$ cat src/rtl/if_stage.sv
// MIPS fetch stage: owns the PC, selects the next fetch address from ID's
// redirect request, and registers the fetched word into the IF/ID latch.
module if_stage #(
  parameter logic [31:0] RESET_PC = 32'h0000_3000,
  parameter int unsigned IM_WORDS = 1024
) (
  input  logic        clk,
  input  logic        reset,
  input  logic        stall,
  input  logic        flush,
  input  logic [1:0]  npc_sel,
  input  logic        br_taken,
  input  logic [15:0] imm16,
  input  logic [25:0] index26,
  input  logic [31:0] jr_target,
  input  logic [31:0] ins_in,
  output logic [31:0] pc,
  output logic [31:0] id_ins,
  output logic [31:0] id_pc,
  output logic [31:0] id_pc8,
  output logic        id_valid,
  output logic        id_adel
);

  // One past the last legal fetch address; 33 bits so the bound cannot wrap.
  localparam logic [32:0] IM_END = {1'b0, RESET_PC} + (33'(IM_WORDS) << 2);

  logic [31:0] npc;
  logic [31:0] pc_plus4;
  logic [31:0] br_target;
  logic        adel_if;

  // Redirect targets are relative to id_pc, so the word now in IF is the delay slot.
  always_comb begin
    pc_plus4  = pc + 32'd4;
    br_target = id_pc + 32'd4 + {{14{imm16[15]}}, imm16, 2'b00};
    npc       = pc_plus4;
    case (npc_sel)
      2'd1:    npc = br_taken ? br_target : pc_plus4;
      2'd2:    npc = {id_pc[31:28], index26, 2'b00};
      2'd3:    npc = jr_target;
      default: npc = pc_plus4;
    endcase
  end

  assign adel_if = (pc[1:0] != 2'b00) || (pc < RESET_PC) || ({1'b0, pc} >= IM_END);

  always_ff @(posedge clk or negedge reset) begin
    if (!reset) begin
      pc       <= RESET_PC;
      id_ins   <= '0;
      id_pc    <= RESET_PC;
      id_pc8   <= RESET_PC + 32'd8;
      id_valid <= 1'b0;
      id_adel  <= 1'b0;
    end else if (!stall) begin
      pc     <= npc;
      id_pc  <= pc;
      id_pc8 <= pc + 32'd8;
      if (flush) begin
        id_ins   <= '0;
        id_valid <= 1'b0;
        id_adel  <= 1'b0;
      end else begin
        id_ins   <= adel_if ? '0 : ins_in;
        id_valid <= 1'b1;
        id_adel  <= adel_if;
      end
    end
  end

endmodule

$ cat config.mk
export PLATFORM = asap7
export DESIGN_NAME = if_stage
export DESIGN_NICKNAME = d
export VERILOG_FILES = /design/src/rtl/if_stage.sv
export SDC_FILE = /design/constraint.sdc
export NUM_CORES = 1
export LEC_CHECK = 0
export ABC_AREA = 1
export BUFFER_PORTS_ARGS = -buffer_cell BUFx2_ASAP7_75t_R
export CAP_MARGIN = 20
export CORE_AREA = 2 2 18.8 19
export CORNER = TC
export DETAILED_ROUTE_END_ITERATION = 10
export DIE_AREA = 0 0 20.8 21
export HOLD_SLACK_MARGIN = 3.0
export PLACE_DENSITY = 0.88
export SKIP_LAST_GASP = 1
export SLEW_MARGIN = 20
export SYNTH_ARGS = -nofsm -noshare
export SYNTH_HDL_FRONTEND = slang
export SYNTH_SLANG_ARGS = --single-unit
export TNS_END_PERCENT = 1
$ cat constraint.sdc
# times in ps, capacitances in fF
create_clock -name clk -period 600 [get_ports clk]
set_input_delay 60 -clock clk [delete_from_list [all_inputs] [get_ports clk]]
set_output_delay 60 -clock clk [all_outputs]
set_load 0.5 [all_outputs]
==> results.sh, run 1 <==
export IMPL_h_tree_depth=4
export IMPL_synth_compound_area_frac=0.268
export IMPL_p_total_mw=0.982
export IMPL_fin_nets=1709
export IMPL_rows=62
export IMPL_period_share=0.749
export IMPL_p_clk_frac=0.266
export IMPL_crit_start="pc[2]"
export IMPL_rsz0062_at_grt="no"
export IMPL_overflow=0
export IMPL_hpwlAfterDp_mm=3.31
export IMPL_wl_m3_mm=1.92
export IMPL_seq_power_share=0.280
export IMPL_p_switching_mw=0.415
export IMPL_synth_avg_cell_area_um2=0.125
export IMPL_leakagePower_nw=126
export IMPL_ff2ff_path_depth=9
export IMPL_start_util=0.545
export IMPL_cts_buffers_inserted=17
export IMPL_synthFlopType="DFFASRHQNx1"
export IMPL_synth_top_area_frac=0.315
export IMPL_clkTransAtPathRegs_ps=15
export IMPL_maxCapViolCount=0
export IMPL_area_growth_pct=20.1
export IMPL_post_route_drc_count=0
export IMPL_dr_wl_m4_um=648
export IMPL_routedLengthm2_mm=1.33
export IMPL_fin_tns_setup_ps=0
export IMPL_hold_viol=0
export IMPL_first_pass_iters=4
export IMPL_cp_max_fo=11
export IMPL_async_reset_ff_frac=1.00
export IMPL_dp_slack_ps=165
export IMPL_vias=12600
export IMPL_worst_ep_required_time_ps=658
export IMPL_setup_viol=0
export IMPL_power_density_nw_per_um2=5350
export IMPL_synth_most_common_cell="INVx1"
export IMPL_hp_class="in -> async"
export IMPL_yosys_area_top_type="DFFASRHQNx1"
export IMPL_ys_seq_elements=127
export IMPL_worstSkewPairLatency_ps=87
export IMPL_synth_common_cells="189 x INVx1, 127 x DFFASRHQNx1, 123 x NOR2x1"
export IMPL_dieArea_um2=437
export IMPL_final_util=0.655
export IMPL_post_drt_wl_per_cell_um=2.38
export IMPL_clk_path_buf_depth=2
export IMPL_crit_type="reg -> reg"
export IMPL_boundaryPins=243
export IMPL_dp_cells=1664
export IMPL_core_area_um2=280
export IMPL_drive_gt1_frac=0.329
export IMPL_netlist_area_um2=153
export IMPL_io_buffer_count=242
export IMPL_wl_mm=4.11
export IMPL_synth_cell_types=40
export IMPL_finClkSkew_ps=6.39
export IMPL_cts_root_buf="BUFx4"
export IMPL_combPwrFrac=0.454
export IMPL_netSwitchingFraction=0.422
export IMPL_start_kind="flip-flop"
export IMPL_ir_drop_mv=2.30
export IMPL_place_congestion=0.622
export IMPL_synth_fa_ha_area_frac=0.00134
export IMPL_p_int_mw=0.567
export IMPL_ys_warnings_count=1
export IMPL_grt_pass1_wl_mm=6.22
export IMPL_drtAntennaViolNets=0
export IMPL_die_y_um=21
export IMPL_antennaDiodeCount=0
export IMPL_synthTopCellsByArea="DFFASRHQNx1 31%, NOR2x1 7.0%, AOI21x1 6.7%"
export IMPL_fin_ws_ps=150
export IMPL_cp_end_kind="flip-flop"
export IMPL_cts_sinks=127
export IMPL_min_period_ps=450
export IMPL_netlist_instances=1223
export IMPL_die_w_um=20.8
export IMPL_fmax_mhz=2220
export IMPL_viasPerCell=7.26
export IMPL_regToRegEndpoint="pc[16]"
export IMPL_worst_slew_pin_slew_ps=311
export IMPL_arrival_ps=508
export IMPL_drv_slew=0
export IMPL_synthXorXnorAreaFrac=0.0768
export IMPL_grt_max_degree=116
export IMPL_fin_cells=1731
export IMPL_r2r_start="pc[2]"
export IMPL_cts_tree="built"
export IMPL_rrSetupSlack_ps=150
export IMPL_seq_area_frac_synth=0.315
export IMPL_cts_setup_buffers=0
export IMPL_drtIter0Drc=291
export IMPL_synth_simple_gate_area_frac=0.243
export IMPL_grt_pass1_vias=11300
export IMPL_grt_use_total=0.112
export IMPL_status="completed"
export IMPL_synth_comb_area_leader="compound AO/OA/AOI/OAI gates"
export IMPL_slew_headroom=0.0271
==> registers in the layout, indices dropped and copies added, names as in the netlist <==
name and count:
id_adel 1, pc 32, id_ins 32, id_pc8 29, id_valid 1, id_pc 32
==> cells by family after synthesis <==
group	Yosys count
xor gates and xnor gates	73
DFF	127
adders and majority gates	1
buffers and inverters	271
AOI/OAI and AO/OA	359
and+or+nand+nor	391
other	1
==> per-stage QoR <==
stage | hold slack, ps | instance area, µm²
2_1_floorplan | 33.3 | 158
3_3_place_gp | 56.5 | 175
3_5_place_dp | 57.1 | 175
4_1_cts | 4.14 | 183
5_1_grt | 7.95 | 184
6_report | 9.02 | 184
==> critical path, cell delays in order (launching register included) <==
cell and delay [ps]:
DFFASRHQNx1 105, INVx1 77, NAND2x1 48, NOR2x1 38
NAND2x1 32, NOR2x1 22, XOR2x2 42, OA21x2 24
OAI21x1 12, AOI22x1 19
==> worst max-delay path by stage <==
| stage | to | slack, ps | cells after the start |
|---|---|---|---|
| after floorplan | pc[23] | 211 | 16 |
| after global placement | pc[16] | 166 | 9 |
| after detailed placement | pc[16] | 165 | 9 |
| after CTS | pc[16] | 160 | 9 |
| after global routing | pc[16] | 143 | 9 |
| final | pc[16] | 150 | 9 |
==> cells in the final DEF, fill, tap and decap left out, types with 5 or more instances in the layout <==
| master | instances |
|---|---|
| XOR2x2 | 56 |
| NAND3x1 | 5 |
| BUFx2 | 276 |
| BUFx10 | 18 |
| AND2x4 | 6 |
| INVx1 | 188 |
| AND4x1 | 12 |
| NOR2x2 | 10 |
| INVx2 | 21 |
| AND2x2 | 50 |
| AND3x1 | 34 |
| AOI21x1 | 88 |
| NOR2x1 | 123 |
| NAND2x1 | 110 |
| AOI22x1 | 20 |
| OAI21x1 | 61 |
| XNOR2x2 | 15 |
| DFFASRHQNx1 | 127 |
| AO21x1 | 88 |
| AO32x1 | 34 |
| AO221x1 | 33 |
| OA21x2 | 23 |
| OR3x1 | 14 |
| TIEHIx1 | 127 |
| INVx3 | 6 |
| NAND2x2 | 18 |
==> area by class of cell <==
cell class | count | area [µm²]
multi-input cells | 824 | 90.0
well taps | 124 | 3.62
repair buffers | 283 | 20.9
inverters | 215 | 9.91
flip-flops and latches | 127 | 48.1
fillers | 1358 | 96.7
tie cells | 127 | 5.55
clock buffers | 19 | 3.78
clock inverters | 12 | 1.66
==> routing by layer <==
layer	track usage	vias to the layer above	share of wire
M6	0	0	0
M1	-	4634	-
M5	0.0380	2	0.052
M3	0.218	1086	0.47
M7	0	-	0
M2	0.248	6681	0.32
M4	0.0466	168	0.16
==> timing repair <==
action,in CTS,in global routing
hold buffers,35,1
endpoints found under the hold margin,34,3
resized for setup,0,0
==> power by group through the flow <==
stage,clock (mW),combinational [mW],sequential [mW]
after detailed placement,0,0.439,0.279
final,0.261,0.446,0.275
after global placement,0,0.434,0.278
after global routing,0.271,0.467,0.277
after floorplan,0,0.356,0.267
after CTS,0.262,0.445,0.275
(Power assumes the default switching activity.)
==> run 2: changes to the inputs <==
- CORE_AREA: 2 2 18.8 19 -> 2 2 19.3 19.5
- DIE_AREA: 0 0 20.8 21 -> 0 0 21.3 21.5
- PLACE_DENSITY: 0.88 -> 0.87
- clock period: 600 -> 400 ps (I/O delays scaled with it)
==> run 2 against run 1 <==
  * Final area increased by 3.8%
  * Worst setup slack got worse by 140 ps
  * Register-to-register slack got worse by 140 ps
  * Utilization decreased by 1.5 points
  * Combinational power increased by 57%
  * Clock-buffer cell count unchanged
==> results.sh, run 2 (synthesis gave the netlist of run 1 again) <==
export IMPL_cp_max_fo=3
export IMPL_io_buffer_count=242
export IMPL_boundaryPins=243
export IMPL_p_total_mw=1.50
export IMPL_start_util=0.513
export IMPL_hpwlAfterDp_mm=3.43
export IMPL_wl_mm=4.40
export IMPL_grt_use_total=0.113
export IMPL_wl_m3_mm=2.03
export IMPL_status="completed"
export IMPL_die_w_um=21.3
export IMPL_grt_pass1_wl_mm=6.56
export IMPL_clk_path_buf_depth=2
export IMPL_slew_headroom=0.177
export IMPL_viasPerCell=7.30
export IMPL_crit_type="reg -> reg"
export IMPL_antennaDiodeCount=0
export IMPL_first_pass_iters=4
export IMPL_final_cell_area_um2=191
export IMPL_fin_cells=1821
export IMPL_post_route_drc_count=0
export IMPL_rsz0062_at_grt="yes"
export IMPL_maxCapViolCount=0
export IMPL_die_y_um=21.5
export IMPL_dr_wl_m4_um=702
export IMPL_final_util=0.640
export IMPL_routedLengthm2_mm=1.42
export IMPL_start_kind="flip-flop"
export IMPL_fmax_mhz=2580
export IMPL_ir_drop_mv=3.21
export IMPL_drive_gt1_frac=0.365
export IMPL_dieArea_um2=458
export IMPL_clkTransAtPathRegs_ps=17
export IMPL_drv_slew=0
export IMPL_fin_nets=1795
export IMPL_min_period_ps=387
export IMPL_vias=13300
export IMPL_leakagePower_nw=133
export IMPL_hold_viol=0
export IMPL_drtIter0Drc=226
export IMPL_reg_top3="id_ins (32), id_pc (32), pc (32)"
export IMPL_worst_ep_required_time_ps=465
export IMPL_place_congestion=0.637
export IMPL_period_share=0.967
export IMPL_overflow=0
export IMPL_h_tree_depth=4
export IMPL_drtAntennaViolNets=0
export IMPL_cts_tree="built"
export IMPL_grt_pass1_vias=11800
export IMPL_core_area_um2=298
export IMPL_hp_class="in -> reg"
export IMPL_fillers=1381
export IMPL_final_cell_mix="340 x BUFx2, 187 x INVx1, 127 x DFFASRHQNx1, 127 x TIEHIx1, 122 x NOR2x1"
export IMPL_area_growth_pct=24.7
export IMPL_post_drt_wl_per_cell_um=2.42
export IMPL_arrival_ps=452
export IMPL_placed_area_um2=177
export IMPL_cts_buffers_inserted=17
export IMPL_power_density_nw_per_um2=7890
export IMPL_grt_max_degree=81
export IMPL_mostFrequentLayoutCell="BUFx2"
export IMPL_cts_sinks=127
export IMPL_finClkSkew_ps=7.29
export IMPL_worst_slew_pin_slew_ps=263
export IMPL_dp_cells=1686
export IMPL_cp_end_kind="flip-flop"
export IMPL_cts_root_buf="BUFx4"
export IMPL_worstSkewPairLatency_ps=88
export IMPL_rows=64
export IMPL_setup_viol=0
## run 2: cell types whose count changed in the layout (fill, tap and decap cells not counted), sizes merged
cell / delta
BUF: +86
## run 2: metal layers
metal / track usage / share of wire / vias to the layer above
M4: 0.0467 / 0.16 / 202
M6: 0 / 0 / 0
M1: - / - / 4806
M5: 0.0407 / 0.057 / 4
M7: 0 / 0 / -
M3: 0.221 / 0.46 / 1236
M2: 0.247 / 0.32 / 7051
## run 2: final cells by class
class / instances / area, µm² / share of cell area
clock buffer: 19 / 3.78 / 0.0198
clock inverter: 12 / 1.66 / 0.00872
inverter: 215 / 9.93 / 0.0521
multi-input combinational: 824 / 90.1 / 0.473
sequential: 127 / 48.1 / 0.253
tap: 128 / 3.73 / 0.0196
tie: 127 / 5.55 / 0.0291
timing repair buffer: 369 / 27.7 / 0.145
## run 2: path summary, 6_finish.rpt
path                        startpoint         end  slack, ps  cells past startpoint
setup / recovery              id_pc[2]      pc[19]         13                     14
hold / removal             index26[10]      pc[12]          7                      4
setup reg to reg              id_pc[2]      pc[19]         13                     14
hold reg to reg              id_pc8[8]   id_pc8[8]         57                      1
max in group asynchronous        reset   id_pc[13]        243                      3
min in group asynchronous        reset  id_ins[20]         12                      3
## run 2: critical path: stages (launching register included)
cell         delay (ps)
DFFASRHQNx1          71
NAND2x1              32
AND3x2               38
INVx2                11
FAx1                 21
INVx1                18
AOI21x1              25
AOI21x1              19
BUFx3                25
NOR2x2               13
OAI21x1              14
AND2x2               27
AOI21x1              15
OAI21x1              18
AOI22x1              17
## run 2: what timing repair did
action,CTS,global route
hold buffers,96,4
endpoints found under the setup margin,0,4
endpoints found under the hold margin,101,4
setup buffers,0,4
gates resized for setup,0,3
## run 2: metrics by stage
step | hold slack (ps) | TNS, ps | setup WS, ps
global placement | 56.6 | 0 | 18.2
finish | 6.78 | 0 | 13.1
detailed placement | 57.2 | 0 | 7.44
floorplan | 13.3 | 0 | 11.1
global route | 3.17 | -6.92 | -2.78
CTS | 3.40 | 0 | 8.81
## run 2: power breakdown
part           switching (mW)  total [mW]  leakage [nW]  internal, mW
Clock                   0.181       0.395          7.19         0.214
Sequential             0.0587       0.406          21.4         0.348
Combinational           0.396       0.702           105         0.307
Total                   0.636        1.50           133         0.868
==> run 3: changes to the inputs <==
- CORE_AREA: 2 2 19.3 19.5 -> 2 2 18.8 19
- DIE_AREA: 0 0 21.3 21.5 -> 0 0 20.8 21
- PLACE_DENSITY: 0.87 -> 0.88
- clock period: 400 -> 390 ps (I/O delays scaled with it)
==> run 3 against run 2 <==
  * The run now ends with negative setup slack unresolved
  * Sequential power grew 2%
  * Sequential share of layout area shrank 0.15 points
  * Final area grew 0.61%
  * Critical path type unchanged
  * Critical endpoint is now pc[23]
==> results.sh, run 3 (synthesis gave the netlist of run 1 again) <==
export IMPL_status="complete, but fails checks"
export IMPL_violations="negative setup slack"
export IMPL_final_cell_mix="351 x BUFx2, 187 x INVx1, 127 x DFFASRHQNx1, 127 x TIEHIx1, 123 x NOR2x1"
export IMPL_drive_gt1_frac=0.370
export IMPL_cpPeakStageDelay_ps=70
export IMPL_cp_max_fo=3
export IMPL_setup_viol=1
export IMPL_fillers=1303
export IMPL_grt_pass1_wl_mm=6.52
export IMPL_start_util=0.545
export IMPL_hold_end="pc[10]"
export IMPL_wl_m3_mm=2.09
export IMPL_vias=13300
export IMPL_power_density_nw_per_um2=8080
export IMPL_finClkSkew_ps=6.53
export IMPL_min_period_ps=396
export IMPL_hold_viol=0
export IMPL_regToRegEndpoint="pc[23]"
export IMPL_viasPerCell=7.26
export IMPL_fin_tns_setup_ps=-5.94
export IMPL_crit_type="reg -> reg"
export IMPL_post_drt_wl_per_cell_um=2.40
export IMPL_rrSetupSlack_ps=-6
export IMPL_dieArea_um2=437
export IMPL_hp_class="in -> reg"
export IMPL_io_buffer_count=242
export IMPL_fin_ws_ps=-5.94
export IMPL_drtIter0Drc=271
export IMPL_dp_cells=1686
export IMPL_hold_depth=4
export IMPL_drv_slew=0
export IMPL_boundaryPins=243
export IMPL_fin_nets=1812
export IMPL_antennaDiodeCount=0
export IMPL_slew_headroom=0.364
export IMPL_p_total_mw=1.55
export IMPL_path_cells="NOR2x1 -> INVx1 -> AND3x1 -> INVx2 -> FAx1 -> INVx1 -> AOI21x1 -> AOI21x1 -> INVx1 -> NAND3x1 -> NAND2x1 -> NAND2x1 -> NAND2x1 -> OR2x2 -> NAND2x1 -> AOI21x1"
export IMPL_hpwlAfterDp_mm=3.39
export IMPL_fin_cells=1834
export IMPL_area_growth_pct=25.5
export IMPL_post_route_drc_count=0
export IMPL_overflow=0
export IMPL_reg_top3="id_ins (32), id_pc (32), pc (32)"
export IMPL_start_kind="flip-flop"
export IMPL_routedLengthm2_mm=1.40
export IMPL_cts_root_buf="BUFx4"
export IMPL_final_util=0.684
export IMPL_rsz0062_at_grt="yes"
export IMPL_wl_mm=4.41
export IMPL_arrival_ps=461
export IMPL_rows=62
export IMPL_period_share=1.02
export IMPL_h_tree_depth=4
export IMPL_place_congestion=0.629
export IMPL_worstSkewPairLatency_ps=87
export IMPL_cts_buffers_inserted=17
export IMPL_ff2ff_path_depth=16
export IMPL_cpMaxStageDelayCell="DFFASRHQNx1"
export IMPL_grt_use_total=0.118
export IMPL_leakagePower_nw=134
export IMPL_grt_pass1_vias=12000
export IMPL_drtAntennaViolNets=0
export IMPL_cp_common_cell="NAND2x1"
export IMPL_worst_slew_pin_slew_ps=204
export IMPL_die_y_um=21
export IMPL_mostFrequentLayoutCell="BUFx2"
export IMPL_dp_slack_ps=-1.86
export IMPL_grt_max_degree=71
export IMPL_r2r_start="id_pc[3]"
export IMPL_fmax_mhz=2530
export IMPL_maxCapViolCount=0
export IMPL_first_pass_iters=4
export IMPL_clk_path_buf_depth=2
export IMPL_cp_end_kind="flip-flop"
export IMPL_worst_ep_required_time_ps=455
export IMPL_hp_start="jr_target[10]"
export IMPL_dr_wl_m4_um=686
export IMPL_core_area_um2=280
export IMPL_clkTransAtPathRegs_ps=17
export IMPL_cts_tree="built"
export IMPL_cts_sinks=127
export IMPL_ir_drop_mv=4.27
export IMPL_die_w_um=20.8
run 3: cell count changes in the layout (fill, tap and decap cells not counted), sizes merged:
cell     before  now
CKINVDC       2    3
BUF         388  405
INV         225  224
run 3: critical path: cells and delay by family, from the launching register on:
kind / cells / cell delay [ps]
buf+inv: 4 / 65
fa+ha+maj: 1 / 22
flops: 1 / 70
simple gates: 8 / 153
compound gates: 3 / 63
run 3: where the power goes:
group	switching (mW)	leakage, nW	total, mW	internal [mW]
clock network	0.186	7.16	0.405	0.219
logic	0.410	106	0.729	0.319
registers	0.0588	21.4	0.415	0.356
run 3: area by class of cell:
type / instances / area (µm²) / area share
Timing Repair Buffer: 386 / 28.9 / 0.150
Tie cell: 127 / 5.55 / 0.0290
Clock buffer: 19 / 3.78 / 0.0197
Clock inverter: 12 / 1.87 / 0.00973
Inverter: 215 / 9.93 / 0.0518
Tap cell: 124 / 3.62 / 0.0189
Sequential cell: 127 / 48.1 / 0.251
Multi-Input combinational cell: 824 / 90.0 / 0.469
run 3: layer usage:
| layer | GRT usage | vias up | part of all wire |
|---|---|---|---|
| M6 | 0 | 0 | 0 |
| M1 | - | 4841 | - |
| M4 | 0.0483 | 175 | 0.16 |
| M2 | 0.254 | 7114 | 0.32 |
| M7 | 0 | - | 0 |
| M5 | 0.0414 | 0 | 0.050 |
| M3 | 0.236 | 1185 | 0.48 |
run 3: stage by stage:
stage                     area (µm²)  hold WS (ps)
after floorplan                  158          12.3
after global placement           177          56.6
after detailed placement         177          57.2
after CTS                        191          3.07
after global routing             192          3.19
final                            192          2.15
run 3: worst max-delay path by stage:
stage,start,end,slack (ps),cells after the start
2_1_floorplan,id_pc[3],pc[23],1,16
3_3_place_gp,id_pc[3],pc[23],10,16
3_5_place_dp,id_pc[3],pc[23],-2,16
4_1_cts,id_pc[3],pc[23],3,16
5_1_grt,id_pc[3],pc[23],-22,16
6_report,id_pc[3],pc[23],-6,16
run 3: what timing repair did:
item | CTS | global route
setup buffers | 2 | 4
endpoints found under the hold margin | 110 | 10
pin swaps | 2 | 7
gates resized for setup | 0 | 1
cloned | 0 | 0
hold buffers | 103 | 8
setup endpoints to repair | 1 | 10
